File: src/rtl/cache_pkg.sv
// cache_pkg: shared parameters, controller state encoding and address-field
// helpers for the 2-way set-associative cache controller.
//   ADDR_W   byte address width
//   OFFSET_W byte offset within a 128-bit block
//   INDEX_W  set index width
//   TAG_W    tag width (what is left of the address)
//   NUM_SETS number of sets
package cache_pkg;

    localparam int ADDR_W   = 10;
    localparam int OFFSET_W = 4;
    localparam int INDEX_W  = 2;
    localparam int TAG_W    = ADDR_W - OFFSET_W - INDEX_W;
    localparam int NUM_SETS = 1 << INDEX_W;

    typedef enum logic [2:0] {
        IDLE,
        LOOKUP,
        WB_REQ,
        WB_WAIT,
        FILL_REQ,
        FILL_WAIT,
        RESP
    } ctrl_state_t;

    // Field order matches the address layout: tag in the MSBs, offset in the LSBs.
    typedef struct packed {
        logic [TAG_W-1:0]    tag;
        logic [INDEX_W-1:0]  index;
        logic [OFFSET_W-1:0] offset;
    } addr_fields_t;

    function automatic addr_fields_t split_addr(input logic [ADDR_W-1:0] addr);
        return addr_fields_t'(addr);
    endfunction

    // Block-aligned memory address for a given tag and set.
    function automatic logic [ADDR_W-1:0] block_addr(input logic [TAG_W-1:0]   tag,
                                                      input logic [INDEX_W-1:0] index);
        return {tag, index, {OFFSET_W{1'b0}}};
    endfunction

endpackage

File: src/rtl/cache_meta_store.sv
// cache_meta_store: tag / valid / dirty / LRU state for a 2-way cache.
//   index, tag        set and tag being looked up (the latched request)
//   hit, hit_way      combinational lookup result
//   victim            replacement way: first invalid way (way 0 first), else LRU
//   victim_dirty      victim holds a valid dirty line that needs write-back
//   victim_tag        tag of the victim line (used for the write-back address)
//   touch_*           access on a hit: LRU points at the other way, write sets dirty
//   clean_*           clear dirty after write-back completes
//   fill_*            install the request tag into a way as valid and clean
module cache_meta_store
    import cache_pkg::*;
(
    input  logic               clk,
    input  logic               rst_n,
    input  logic [INDEX_W-1:0] index,
    input  logic [TAG_W-1:0]   tag,
    output logic               hit,
    output logic               hit_way,
    output logic               victim,
    output logic               victim_dirty,
    output logic [TAG_W-1:0]   victim_tag,
    input  logic               touch_en,
    input  logic               touch_way,
    input  logic               touch_write,
    input  logic               clean_en,
    input  logic               clean_way,
    input  logic               fill_en,
    input  logic               fill_way
);

    logic [TAG_W-1:0]    tag_q   [NUM_SETS][2];
    logic [1:0]          valid_q [NUM_SETS];
    logic [1:0]          dirty_q [NUM_SETS];
    logic [NUM_SETS-1:0] lru_q;

    logic hit0;
    logic hit1;

    always_comb begin
        hit0 = valid_q[index][0] && (tag_q[index][0] == tag);
        hit1 = valid_q[index][1] && (tag_q[index][1] == tag);
        hit     = hit0 || hit1;
        hit_way = hit1;
        if (!valid_q[index][0]) begin
            victim = 1'b0;
        end else if (!valid_q[index][1]) begin
            victim = 1'b1;
        end else begin
            victim = lru_q[index];
        end
        victim_dirty = valid_q[index][victim] && dirty_q[index][victim];
        victim_tag   = tag_q[index][victim];
    end

    // NOTE: these arrays are small flop banks, not RAM macros, so clearing them
    // on the asynchronous reset is cheap and makes every line invalid at once.
    always_ff @(posedge clk or negedge rst_n) begin
        if (!rst_n) begin
            for (int s = 0; s < NUM_SETS; s++) begin
                for (int w = 0; w < 2; w++) begin
                    tag_q[s][w] <= '0;
                end
                valid_q[s] <= '0;
                dirty_q[s] <= '0;
            end
            lru_q <= '0;
        end else begin
            // The controller never raises more than one of these per cycle.
            if (touch_en) begin
                lru_q[index] <= ~touch_way;
                if (touch_write) begin
                    dirty_q[index][touch_way] <= 1'b1;
                end
            end
            if (clean_en) begin
                dirty_q[index][clean_way] <= 1'b0;
            end
            if (fill_en) begin
                tag_q[index][fill_way]   <= tag;
                valid_q[index][fill_way] <= 1'b1;
                dirty_q[index][fill_way] <= 1'b0;
            end
        end
    end

endmodule

File: src/rtl/cache_ctrl_2way.sv
// cache_ctrl_2way: sequencing controller for a 2-way set-associative,
// write-back, LRU cache. Moves no data; it drives the data-array enables and
// block-level memory requests and owns all metadata (via cache_meta_store).
//   cpu_req_*      one request at a time, accepted when cpu_req_ready is high
//   cpu_resp_*     one-cycle completion pulse; hit reports the original lookup
//   arr_*          data-array way/set/offset select and read/write enables
//   mem_req_*      block write-back (write=1) or block fetch (write=0)
//   mem_resp_valid fetch data valid or write-back acknowledge
module cache_ctrl_2way
    import cache_pkg::*;
(
    input  logic                clk,
    input  logic                rst_n,
    input  logic                cpu_req_valid,
    input  logic                cpu_req_write,
    input  logic [ADDR_W-1:0]   cpu_req_addr,
    output logic                cpu_req_ready,
    output logic                cpu_resp_valid,
    output logic                cpu_resp_hit,
    output logic                arr_way,
    output logic [INDEX_W-1:0]  arr_index,
    output logic [OFFSET_W-1:0] arr_offset,
    output logic                arr_rd_en,
    output logic                arr_wr_byte_en,
    output logic                arr_wr_block_en,
    output logic                mem_req_valid,
    output logic                mem_req_write,
    output logic [ADDR_W-1:0]   mem_req_addr,
    input  logic                mem_req_ready,
    input  logic                mem_resp_valid
);

    ctrl_state_t state_q;
    ctrl_state_t state_d;

    // started_q keeps cpu_req_ready low until the first edge after reset.
    logic              started_q;
    logic              req_write_q;
    logic [ADDR_W-1:0] req_addr_q;
    logic              miss_flag_q;
    logic              victim_q;
    logic [TAG_W-1:0]  victim_tag_q;
    addr_fields_t      req_f;

    logic             hit;
    logic             hit_way;
    logic             victim;
    logic             victim_dirty;
    logic [TAG_W-1:0] victim_tag;
    logic             touch_en;
    logic             clean_en;
    logic             fill_en;

    assign req_f      = split_addr(req_addr_q);
    assign arr_index  = req_f.index;
    assign arr_offset = req_f.offset;

    cache_meta_store u_meta (
        .clk          (clk),
        .rst_n        (rst_n),
        .index        (req_f.index),
        .tag          (req_f.tag),
        .hit          (hit),
        .hit_way      (hit_way),
        .victim       (victim),
        .victim_dirty (victim_dirty),
        .victim_tag   (victim_tag),
        .touch_en     (touch_en),
        .touch_way    (hit_way),
        .touch_write  (req_write_q),
        .clean_en     (clean_en),
        .clean_way    (victim_q),
        .fill_en      (fill_en),
        .fill_way     (victim_q)
    );

    // State register.
    // NOTE: sequential state uses non-blocking assignments so every flop samples
    // pre-edge values regardless of process ordering.
    always_ff @(posedge clk or negedge rst_n) begin
        if (!rst_n) begin
            state_q <= IDLE;
        end else begin
            state_q <= state_d;
        end
    end

    // Request, miss and victim bookkeeping.
    always_ff @(posedge clk or negedge rst_n) begin
        if (!rst_n) begin
            started_q    <= 1'b0;
            req_write_q  <= 1'b0;
            req_addr_q   <= '0;
            miss_flag_q  <= 1'b0;
            victim_q     <= 1'b0;
            victim_tag_q <= '0;
        end else begin
            started_q <= 1'b1;
            if (cpu_req_valid && cpu_req_ready) begin
                req_write_q <= cpu_req_write;
                req_addr_q  <= cpu_req_addr;
                miss_flag_q <= 1'b0;
            end
            // The victim is captured on the first lookup; the re-lookup after a
            // fill always hits, so it never overwrites it.
            if (state_q == LOOKUP && !hit) begin
                miss_flag_q  <= 1'b1;
                victim_q     <= victim;
                victim_tag_q <= victim_tag;
            end
        end
    end

    // Next-state logic.
    always_comb begin
        state_d = state_q;
        case (state_q)
            IDLE:      if (cpu_req_valid && cpu_req_ready) state_d = LOOKUP;
            LOOKUP: begin
                if (hit) begin
                    state_d = RESP;
                end else if (victim_dirty) begin
                    state_d = WB_REQ;
                end else begin
                    state_d = FILL_REQ;
                end
            end
            WB_REQ:    if (mem_req_ready)  state_d = WB_WAIT;
            WB_WAIT:   if (mem_resp_valid) state_d = FILL_REQ;
            FILL_REQ:  if (mem_req_ready)  state_d = FILL_WAIT;
            FILL_WAIT: if (mem_resp_valid) state_d = LOOKUP;
            RESP:      state_d = IDLE;
            default:   state_d = IDLE;
        endcase
    end

    // Output logic.
    // NOTE: every output gets a default before the case so no path leaves one
    // unassigned, which would otherwise infer a latch.
    always_comb begin
        cpu_req_ready   = 1'b0;
        cpu_resp_valid  = 1'b0;
        cpu_resp_hit    = 1'b0;
        arr_way         = 1'b0;
        arr_rd_en       = 1'b0;
        arr_wr_byte_en  = 1'b0;
        arr_wr_block_en = 1'b0;
        mem_req_valid   = 1'b0;
        mem_req_write   = 1'b0;
        mem_req_addr    = '0;
        touch_en        = 1'b0;
        clean_en        = 1'b0;
        fill_en         = 1'b0;
        case (state_q)
            IDLE: cpu_req_ready = started_q;
            LOOKUP: begin
                if (hit) begin
                    arr_way        = hit_way;
                    arr_rd_en      = !req_write_q;
                    arr_wr_byte_en = req_write_q;
                    touch_en       = 1'b1;
                end
            end
            WB_REQ: begin
                mem_req_valid = 1'b1;
                mem_req_write = 1'b1;
                mem_req_addr  = block_addr(victim_tag_q, req_f.index);
                arr_rd_en     = 1'b1;
                arr_way       = victim_q;
            end
            WB_WAIT: clean_en = mem_resp_valid;
            FILL_REQ: begin
                mem_req_valid = 1'b1;
                mem_req_addr  = block_addr(req_f.tag, req_f.index);
            end
            FILL_WAIT: begin
                arr_way         = victim_q;
                arr_wr_block_en = mem_resp_valid;
                fill_en         = mem_resp_valid;
            end
            RESP: begin
                cpu_resp_valid = 1'b1;
                cpu_resp_hit   = !miss_flag_q;
            end
            default: ;
        endcase
    end

endmodule

File: config.mk
export PLATFORM = asap7
export DESIGN_NAME = cache_ctrl_2way
export DESIGN_NICKNAME = d
export VERILOG_FILES = /design/src/rtl/cache_pkg.sv /design/src/rtl/cache_meta_store.sv /design/src/rtl/cache_ctrl_2way.sv
export SDC_FILE = /design/constraint.sdc
export NUM_CORES = 1
export LEC_CHECK = 0
export BUFFER_PORTS_ARGS = -buffer_cell BUFx2_ASAP7_75t_R
export CAP_MARGIN = 20
export CORE_UTILIZATION = 56
export CORNER = TC
export CTS_BUF_LIST = BUFx8_ASAP7_75t_R
export DETAILED_ROUTE_END_ITERATION = 8
export HOLD_SLACK_MARGIN = 10.0
export PLACE_DENSITY = 0.8
export SYNTH_ARGS = -nofsm -noshare
export SYNTH_HDL_FRONTEND = slang
export SYNTH_SLANG_ARGS = --single-unit
export TNS_END_PERCENT = 100
File: constraint.sdc
# times in ps, capacitances in fF
create_clock -name clk -period 440 [get_ports clk]
set_input_delay 132 -clock clk [delete_from_list [all_inputs] [get_ports clk]]
set_output_delay 132 -clock clk [all_outputs]
set_load 1 [all_outputs]
==> impl_metrics.env, run 1 <==
export IMPL_status="complete, but fails checks"
export IMPL_failed_checks="negative setup slack"
export IMPL_critical_path_peak_fanout=6
export IMPL_asyncSetResetFlopFracSynth=1.000
export IMPL_ys_types=35
export IMPL_final_hold_viol_count=0
export IMPL_setup_total_negative_slack_ps=-156.2
export IMPL_clkSinkCount=73
export IMPL_crit_path_cell_trace="BUFx6f > BUFx12f > NAND2x1 > OA211x2 > NOR2x1 > XNOR2x2 > AND5x2 > OA21x2 > AO21x1 > BUFx3"
export IMPL_sequential_cell_area_um2=27.67
export IMPL_netlist_area_um2=63.79
export IMPL_die_area_um2=160.6
export IMPL_die_height_um=12.67
export IMPL_finished_cell_area_um2=74.04
export IMPL_cp_top_family="compound AO/OA/AOI/OAI gates"
export IMPL_post_drt_via_cell_ratio=6.998
export IMPL_dominantRegCellSynth="DFFASRHQNx1_ASAP7_75t_R"
export IMPL_overflow=0
export IMPL_power_switching_fraction=0.4142
export IMPL_crit_slowest_cell="DFFASRHQNx1_ASAP7_75t_R"
export IMPL_worst_slack_ps=-55.93
export IMPL_tritoncts="built"
export IMPL_p_leak_nw=53.08
export IMPL_timing_final_setup_violations=3
export IMPL_internal_power_uw=692.7
export IMPL_hold_ws_ps=56.00
export IMPL_grt_setup_unrepaired="true"
export IMPL_max_stage_delay_ps=59
export IMPL_clock_power_share=0.136
export IMPL_drive_above_1_share=0.3327
export IMPL_synth_yosys_seq_area_share=0.4338
export IMPL_fin_skew_ps=3.891
export IMPL_comb_power_share=0.576
export IMPL_maximum_buffer_depth_of_the_clock_tree=2
export IMPL_critical_path_buf_inv_count=3
export IMPL_ys_ff_latch=73
export IMPL_buffer_ports_inserted=36
export IMPL_area_overhead_of_the_layout_relative_to_synthesis_pct=16.07
export IMPL_clock_fmax_ghz=2.016
export IMPL_leading_cell_type_by_number_of_instances_after_synthesis="DFFASRHQNx1_ASAP7_75t_R"
export IMPL_worst_ir_drop_vdd_mv=6.583
export IMPL_timing_setup_critical_path_class="register to output pin"
export IMPL_post_synth_top_area_fraction=0.4338
export IMPL_firstDrtPassIters=4
export IMPL_cts_hold_buf=0
export IMPL_initialDrtViolationCount=118
export IMPL_tightestPinTransition_ps=161.2
export IMPL_die_w_um=12.67
export IMPL_multi_input_area_um2=30.79
export IMPL_place_ws_ps=0.1134
export IMPL_hp_class="register to register"
export IMPL_floorplan_io_pins=41
export IMPL_grt_pass1_wl_mm=2.080
export IMPL_grt_pass1_vias=4125
export IMPL_power_sequential_fraction=0.287
export IMPL_synth_largest_area_cell="DFFASRHQNx1_ASAP7_75t_R"
export IMPL_dp_hpwl_um=955.6
export IMPL_diodes=0
export IMPL_initial_core_util=0.5694
export IMPL_placed_cell_area_um2=70.38
export IMPL_critical_path_startpoint_type="register"
export IMPL_final_max_slew_violation_count=0
export IMPL_drc_errors=0
export IMPL_fillCellCount=565
export IMPL_finish_utilization=0.6609
export IMPL_numCtsBuffers=9
export IMPL_syn_area_per_cell_um2=0.1399
export IMPL_root_buffer="BUFx8_ASAP7_75t_R"
export IMPL_netSwitchingPower_uw=489.8
export IMPL_post_route_period_util=1.127
export IMPL_cap_viol_max_count=0
export IMPL_critPathArrivalTime_ps=364
export IMPL_final_net_count=582
export IMPL_vias=4542
export IMPL_synth_warning_count=1
export IMPL_timing_max_slew_rel_slack=0.4961
export IMPL_syn_instance_count=456
export IMPL_worst_setup_path_end_kind="output pin"
export IMPL_design_core_area_um2=112.0
export IMPL_critPathRequiredTime_ps=308
export IMPL_worst_setup_hold_path_clk_slew_ps=17
export IMPL_clock_latency_on_the_worst_skew_pair_ps=55
export IMPL_wl_per_cell_um=2.011
export IMPL_min_period_ps=495.9
export IMPL_grt_start_max_net_pins=41
export IMPL_place_gp_congestion=0.5783
export IMPL_yosys_top_cells_area="DFFASRHQNx1_ASAP7_75t_R 43%, NAND2x1_ASAP7_75t_R 8.1%, AOI21x1_ASAP7_75t_R 5.7%, OA211x2_ASAP7_75t_R 5.3%, AND2x2_ASAP7_75t_R 4.5%"
export IMPL_routed_wl_mm=1.305
export IMPL_placementRows=39
export IMPL_htree_num_levels=3
export IMPL_grt_usage=0.1013
export IMPL_synth_cells_most_frequent="73 x DFFASRHQNx1_ASAP7_75t_R, 59 x NAND2x1_ASAP7_75t_R, 45 x INVx1_ASAP7_75t_R"
export IMPL_power_density_nw_per_um2=15970
export IMPL_drtAntennaViolNets=0
==> path summary, 6_finish.rpt <==
check                                  start  slack, ps                end  cells past startpoint
max reg2reg                    req_addr_q[5]         44  u_meta.dirty_q[0]                     11
min                        u_meta.valid_q[3]         56  u_meta.valid_q[3]                      1
max                            req_addr_q[5]        -56          arr_rd_en                     10
min in group asynchronous              rst_n        100  u_meta.valid_q[0]                      1
max in group asynchronous              rst_n        235      req_addr_q[3]                      2
min reg2reg                u_meta.valid_q[3]         56  u_meta.valid_q[3]                      1
==> cells in the final DEF, fill, tap and decap left out, types with 10 or more instances in the layout <==
cell type                count
AND2x2_ASAP7_75t_R          33
AND3x1_ASAP7_75t_R          29
AO21x1_ASAP7_75t_R          21
AOI21x1_ASAP7_75t_R         31
BUFx2_ASAP7_75t_R           34
BUFx3_ASAP7_75t_R           20
BUFx8_ASAP7_75t_R           10
DFFASRHQNx1_ASAP7_75t_R     73
INVx1_ASAP7_75t_R           45
NAND2x1_ASAP7_75t_R         57
NOR2x1_ASAP7_75t_R          13
OA211x2_ASAP7_75t_R         29
OA21x2_ASAP7_75t_R          26
TIEHIx1_ASAP7_75t_R         74
==> final cells by class <==
type / count / area share
Multi-Input combinational cell: 295 / 0.4159
Tap cell: 78 / 0.03072
Inverter: 47 / 0.02816
Tie cell: 78 / 0.04608
Sequential cell: 73 / 0.3738
Clock buffer: 10 / 0.02363
Clock inverter: 6 / 0.006892
Timing Repair Buffer: 62 / 0.07483
==> sequential cells by signal (all words and copies together), names as in the netlist <==
| name | count |
|---|---|
| u_meta.tag_q | 32 |
| victim_tag_q | 4 |
| state_q | 3 |
| u_meta.valid_q | 8 |
| req_addr_q | 10 |
| victim_q | 1 |
| req_write_q | 1 |
| u_meta.lru_q | 4 |
| miss_flag_q | 1 |
| started_q | 1 |
| u_meta.dirty_q | 8 |
==> cells by family after synthesis <==
family | synth area share
AO/OA/AOI/OAI | 0.2210
XOR/XNOR | 0.02080
buffers and inverters | 0.08389
flip-flops | 0.4338
other | 0.001371
AND/OR/NAND/NOR | 0.2391
==> metal layers <==
metal  track usage  vias up  wire length (um)
M1               -     1655                 -
M2          0.2321     2512               447
M3          0.2105      321               677
M4         0.01914       54               134
M5         0.03498        0                45
M6               0        0                 0
M7               0        -                 0
==> repair_timing <==
| action | CTS | global route |
|---|---|---|
| pin swaps | 3 | 3 |
| resized for setup | 11 | 2 |
| cloned | 4 | 0 |
| setup endpoints to repair | 3 | 5 |
| setup buffers | 5 | 1 |
==> through the flow <==
step                      power, mW  std cells
final                         1.183        649
after global routing          1.222        649
after CTS                     1.176        648
after detailed placement     0.9786        623
after global placement       0.9689        623
after floorplan              0.8869        532
==> power groups by stage <==
stage / clock (mW) / combinational (mW) / sequential, mW
finish: 0.161 / 0.681 / 0.340
global route: 0.169 / 0.709 / 0.344
CTS: 0.162 / 0.675 / 0.339
detailed placement: 0 / 0.635 / 0.344
global placement: 0 / 0.627 / 0.342
floorplan: 0 / 0.560 / 0.327
No activity file was read; power rests on OpenSTA's default activity.
==> run 2: changes to the inputs <==
PLACE_DENSITY = unset   (was 0.8)
PLACE_DENSITY_LB_ADDON = 0.25   (was unset)
==> run 2 against run 1 <==
The run still ends with negative setup slack unresolved. Non-clock buffer count is 5 lower. Global-route usage is 0.34 points lower. Sequential power hardly changed. Critical endpoint unchanged. Register-to-register slack better by 14 ps. Die area stayed put. Largest power group unchanged. Worst setup slack worse by 2.2 ps. Via count is 1.8% lower. Cell count is 0.92% lower. Utilization is 0.78 points lower. Clock power is 4% lower. Clock skew is 0.35 ps higher. First-iteration DRC count is 26% lower.
==> impl_metrics.env, run 2 (same netlist as run 1, synthesis figures left out) <==
export IMPL_cp_top_family="compound AO/OA/AOI/OAI gates"
export IMPL_grtUsagem3=0.1983
export IMPL_clock_latency_on_the_worst_skew_pair_ps=55
export IMPL_worst_setup_hold_path_clk_slew_ps=16
export IMPL_place_gp_congestion=0.5789
export IMPL_grt_start_max_net_pins=40
export IMPL_placedCellCount=625
export IMPL_routed_wl_mm=1.273
export IMPL_largest_register_ffs=32
export IMPL_clock_fmax_ghz=2.007
export IMPL_dp_hpwl_um=954.7
export IMPL_worst_setup_path_end_kind="output pin"
export IMPL_mostFrequentLayoutCells="74 x TIEHIx1_ASAP7_75t_R, 73 x DFFASRHQNx1_ASAP7_75t_R, 59 x NAND2x1_ASAP7_75t_R"
export IMPL_status="complete, but fails checks"
export IMPL_post_route_period_util=1.132
export IMPL_critical_path_peak_fanout=11
export IMPL_hold_ws_ps=56.08
export IMPL_fillCellCount=597
export IMPL_placementRows=39
export IMPL_finalNonFillerCells=643
export IMPL_root_buffer="BUFx8_ASAP7_75t_R"
export IMPL_power_density_nw_per_um2=15710
export IMPL_hp_class="register to register"
export IMPL_overflow=0
export IMPL_floorplan_io_pins=41
export IMPL_max_stage_delay_ps=71
export IMPL_post_drt_via_cell_ratio=6.939
export IMPL_timing_setup_critical_path_class="register to output pin"
export IMPL_numCtsBuffers=9
export IMPL_area_overhead_of_the_layout_relative_to_synthesis_pct=14.70
export IMPL_p_leak_nw=51.89
export IMPL_min_period_ps=498.1
export IMPL_total_stage_count_of_the_critical_path=9
export IMPL_vias=4462
export IMPL_die_area_um2=160.6
export IMPL_crit_slowest_cell="DFFASRHQNx1_ASAP7_75t_R"
export IMPL_grt_usage=0.09792
export IMPL_buffer_ports_inserted=36
export IMPL_wl_per_cell_um=1.980
export IMPL_drive_above_1_share=0.3239
export IMPL_initial_core_util=0.5694
export IMPL_crit_path_cell_trace="BUFx6f > NAND2x1 > OA211x2 > NOR2x2 > XNOR2x1 > AND5x2 > OA21x2 > AO21x1 > BUFx3"
export IMPL_cp_endpoint="arr_rd_en"
export IMPL_clkSinkCount=73
export IMPL_design_core_area_um2=112.0
export IMPL_timing_final_setup_violations=3
export IMPL_maximum_buffer_depth_of_the_clock_tree=2
export IMPL_cap_viol_max_count=0
export IMPL_reg2reg_slack_ps=58
export IMPL_critPathRequiredTime_ps=308
export IMPL_setup_total_negative_slack_ps=-145.5
export IMPL_gr_usage_m2=0.2230
export IMPL_initialDrtViolationCount=87
export IMPL_fin_skew_ps=4.242
export IMPL_critPathArrivalTime_ps=366
export IMPL_mostFrequentLayoutCell="TIEHIx1_ASAP7_75t_R"
export IMPL_worst_slack_ps=-58.14
export IMPL_critical_path_startpoint_type="register"
export IMPL_tightestPinTransition_ps=165.6
export IMPL_tritoncts="built"
export IMPL_layout_top_registers="u_meta.tag_q: 32 flops, req_addr_q: 10 flops"
export IMPL_final_net_count=577
export IMPL_die_w_um=12.67
export IMPL_firstDrtPassIters=4
export IMPL_drc_errors=0
export IMPL_place_ws_ps=0.8682
export IMPL_final_max_slew_violation_count=0
export IMPL_critical_path_buf_inv_count=2
export IMPL_die_height_um=12.67
export IMPL_grtUsagem4=0.02920
export IMPL_worstRegToRegCells=9
export IMPL_drtAntennaViolNets=0
export IMPL_worst_setup_path_startpoint="req_addr_q[5]"
export IMPL_grt_pass1_wl_mm=2.027
export IMPL_timing_max_slew_rel_slack=0.4824
export IMPL_final_hold_viol_count=0
export IMPL_failed_checks="negative setup slack"
export IMPL_grt_pass1_vias=4132
export IMPL_r2r_start="req_addr_q[5]"
export IMPL_regMostFlops="u_meta.tag_q"
export IMPL_grt_setup_unrepaired="true"
export IMPL_htree_num_levels=3
export IMPL_global_route_peak_usage_layer="M2"
export IMPL_rr_endpoint="u_meta.dirty_q[2]"
export IMPL_diodes=0
export IMPL_cts_hold_buf=0
export IMPL_worst_ir_drop_vdd_mv=6.444
run 2: metrics by stage:
stage            util  area [um2]  power (mW)
5_1_grt        0.6531       73.16       1.189
4_1_cts        0.6503       72.84       1.142
3_3_place_gp   0.6309       70.67      0.9805
2_1_floorplan       -       67.11      0.8869
3_5_place_dp   0.6309       70.67      0.9888
6_report       0.6531       73.16       1.149
run 2: what timing repair did:
action	CTS	global route
setup buffers	0	2
gates cloned	0	1
endpoints found under the setup margin	3	6
gates resized for setup	3	1
run 2: worst min path at each step:
| stage | startpoint | endpoint | slack (ps) | cells past startpoint |
|---|---|---|---|---|
| floorplan | u_meta.valid_q[3] | u_meta.valid_q[3] | 52 | 1 |
| global route | u_meta.valid_q[3] | u_meta.valid_q[3] | 59 | 1 |
| finish | u_meta.valid_q[3] | u_meta.valid_q[3] | 56 | 1 |
| detailed placement | u_meta.valid_q[3] | u_meta.valid_q[3] | 55 | 1 |
| global placement | u_meta.valid_q[3] | u_meta.valid_q[3] | 56 | 1 |
| CTS | u_meta.valid_q[3] | u_meta.valid_q[3] | 56 | 1 |
run 2: area by class of cell:
cell class,count,area [um2],share of cell area
sequential,73,27.67,0.3782
timing repair buffer,57,4.899,0.06696
tap,78,2.274,0.03109
multi-input combinational,295,30.68,0.4193
inverter,47,2.100,0.02870
tie,78,3.412,0.04663
clock inverter,5,0.3791,0.005181
clock buffer,10,1.750,0.02391
run 2: per-layer routing:
| metal | wire [um] | share of wire | vias up |
|---|---|---|---|
| M7 | 0 | 0 | - |
| M6 | 0 | 0 | 0 |
| M5 | 38 | 0.030 | 0 |
| M4 | 120 | 0.094 | 39 |
| M3 | 658 | 0.52 | 274 |
| M2 | 455 | 0.36 | 2503 |
| M1 | - | - | 1646 |
run 2: power by group:
group	internal [mW]	switching [mW]	total, mW	leakage (nW)
Combinational	0.310	0.343	0.653	35.7
Sequential	0.281	0.0605	0.342	13.4
Clock	0.0816	0.0729	0.155	2.80
Total	0.672	0.477	1.15	51.9
==> run 3: changes to the inputs <==
CORE_MARGIN = 1.5   (was unset)
==> run 3 against run 2 <==
The run still ends with negative setup slack unresolved. Die area increased by 16%. Cell area increased by 1.1%. Critical path depth increased by 1. Sequential cell count unchanged. Sequential power decreased by 3%. Worst setup slack improved by 7.5 ps. Clock power about the same. Cell count increased by 1.4%. Total power increased by 2.2%. Non-clock buffer count increased by 8. Highest routed layer unchanged. Sequential share of layout area decreased by 0.42 points. Utilization increased by 0.74 points.
==> impl_metrics.env, run 3 (same netlist as run 1, synthesis figures left out) <==
export IMPL_status="complete, but fails checks"
export IMPL_failed_checks="negative setup slack"
export IMPL_netSwitchingPower_uw=489.7
export IMPL_reg2reg_slack_ps=69
export IMPL_clock_power_share=0.132
export IMPL_vias=4521
export IMPL_setup_total_negative_slack_ps=-126.1
export IMPL_cap_viol_max_count=0
export IMPL_worst_setup_path_end_kind="output pin"
export IMPL_p_leak_nw=53.02
export IMPL_post_route_period_util=1.115
export IMPL_initialDrtViolationCount=135
export IMPL_drt_m2_wl_um=473
export IMPL_timing_final_setup_violations=3
export IMPL_numCtsBuffers=9
export IMPL_wl_per_cell_um=2.040
export IMPL_power_switching_fraction=0.4170
export IMPL_critPathRequiredTime_ps=308
export IMPL_hp_class="register to register"
export IMPL_clock_latency_on_the_worst_skew_pair_ps=55
export IMPL_route_top_layer_used="M5"
export IMPL_power_density_nw_per_um2=15870
export IMPL_area_overhead_of_the_layout_relative_to_synthesis_pct=16.00
export IMPL_grt_setup_unrepaired="true"
export IMPL_fillCellCount=600
export IMPL_drtAntennaViolNets=0
export IMPL_m4_wirelength_um=147
export IMPL_clock_fmax_ghz=2.038
export IMPL_critical_path_peak_fanout=6
export IMPL_worst_ir_drop_vdd_mv=6.255
export IMPL_min_period_ps=490.7
export IMPL_htree_num_levels=3
export IMPL_final_max_slew_violation_count=0
export IMPL_die_w_um=13.67
export IMPL_grt_pass1_wl_mm=2.084
export IMPL_power_sequential_fraction=0.284
export IMPL_cts_hold_buf=0
export IMPL_worst_setup_hold_path_clk_slew_ps=16
export IMPL_dr_wl_m3_um=680
export IMPL_clkSinkCount=73
export IMPL_grt_start_max_net_pins=46
export IMPL_final_net_count=585
export IMPL_critPathArrivalTime_ps=359
export IMPL_diodes=0
export IMPL_timing_setup_critical_path_class="register to output pin"
export IMPL_final_hold_viol_count=0
export IMPL_regMostFlops="u_meta.tag_q"
export IMPL_tightestPinTransition_ps=136.6
export IMPL_routed_wl_mm=1.330
export IMPL_die_area_um2=186.9
export IMPL_place_ws_ps=4.367
export IMPL_grt_usage=0.08909
export IMPL_finished_cell_area_um2=73.99
export IMPL_dp_hpwl_um=999.1
export IMPL_fin_skew_ps=5.126
export IMPL_largest_register_ffs=32
export IMPL_drc_errors=0
export IMPL_design_core_area_um2=112.0
export IMPL_root_buffer="BUFx8_ASAP7_75t_R"
export IMPL_maximum_buffer_depth_of_the_clock_tree=2
export IMPL_floorplan_io_pins=41
export IMPL_grt_pass1_vias=4048
export IMPL_comb_power_share=0.585
export IMPL_worst_slack_ps=-50.66
export IMPL_layout_top_registers="u_meta.tag_q: 32 flops, req_addr_q: 10 flops"
export IMPL_critical_path_startpoint_type="register"
export IMPL_drive_above_1_share=0.3345
export IMPL_finish_utilization=0.6605
export IMPL_mostFrequentLayoutCell="TIEHIx1_ASAP7_75t_R"
export IMPL_internal_power_uw=684.6
export IMPL_place_gp_congestion=0.5909
export IMPL_buffer_ports_inserted=36
export IMPL_tritoncts="built"
export IMPL_timing_max_slew_rel_slack=0.5732
export IMPL_placed_cell_area_um2=70.64
export IMPL_firstDrtPassIters=2
export IMPL_placementRows=39
export IMPL_mostFrequentLayoutCells="74 x TIEHIx1_ASAP7_75t_R, 73 x DFFASRHQNx1_ASAP7_75t_R, 57 x NAND2x1_ASAP7_75t_R"
export IMPL_post_drt_via_cell_ratio=6.934
export IMPL_overflow=0
export IMPL_die_height_um=13.67
export IMPL_initial_core_util=0.5694
-- run 3: final cells by class --
| class | count | area (um2) | share of cell area |
|---|---|---|---|
| Inverter | 47 | 2.085 | 0.02818 |
| Multi-Input combinational cell | 295 | 30.79 | 0.4162 |
| Clock inverter | 7 | 0.5686 | 0.007685 |
| Clock buffer | 9 | 1.575 | 0.02128 |
| Sequential cell | 73 | 27.67 | 0.3740 |
| Tap cell | 78 | 2.274 | 0.03074 |
| Timing Repair Buffer | 65 | 5.613 | 0.07586 |
| Tie cell | 78 | 3.412 | 0.04611 |
-- run 3: power by group through the flow --
stage / registers (mW) / clock network [mW] / logic [mW]
floorplan: 0.327 / 0 / 0.560
CTS: 0.335 / 0.156 / 0.675
detailed placement: 0.340 / 0 / 0.646
global route: 0.336 / 0.162 / 0.715
finish: 0.333 / 0.155 / 0.686
global placement: 0.339 / 0 / 0.640
-- run 3: worst max-delay path, stage by stage (launching register included) --
cell and delay (ps):
DFFASRHQNx1_ASAP7_75t_R 59, BUFx6f_ASAP7_75t_R 24, BUFx6f_ASAP7_75t_R 20, NAND2x1_ASAP7_75t_R 9, OA211x2_ASAP7_75t_R 37, NOR2x1_ASAP7_75t_R 19, XNOR2x1_ASAP7_75t_R 25, AND5x2_ASAP7_75t_R 44
OA21x2_ASAP7_75t_R 28, AND2x2_ASAP7_75t_R 21, BUFx2_ASAP7_75t_R 18
-- run 3: worst paths after layout --
| check | depth (start not counted) | to | startpoint |
|---|---|---|---|
| max reg2reg | 10 | u_meta.dirty_q[4] | req_addr_q[5] |
| max in group asynchronous | 2 | u_meta.valid_q[1] | rst_n |
| max | 10 | arr_wr_byte_en | req_addr_q[5] |
| min reg2reg | 1 | u_meta.valid_q[3] | u_meta.valid_q[3] |
| min in group asynchronous | 1 | u_meta.dirty_q[1] | rst_n |
| min | 1 | u_meta.valid_q[3] | u_meta.valid_q[3] |
-- run 3: repair_timing --
action	in CTS	in global routing
pin swaps	6	3
resized for setup	9	3
cloned	4	0
hold endpoints to repair	0	0
setup buffers	4	2
endpoints found under the setup margin	3	6
-- run 3: metal layers --
metal,global-route usage,up-vias
M1,-,1662
M2,0.2104,2529
M3,0.1839,292
M4,0.01725,38
M5,0.02372,0
M6,0,0
M7,0,-
-- run 3: through the flow --
stage                     hold WS, ps  cells  total power, mW
after floorplan                 52.34    532           0.8869
after global placement          57.11    626           0.9786
after detailed placement        54.76    626           0.9863
after CTS                       55.97    650            1.166
after global routing            57.37    652            1.213
final                           55.98    652            1.174
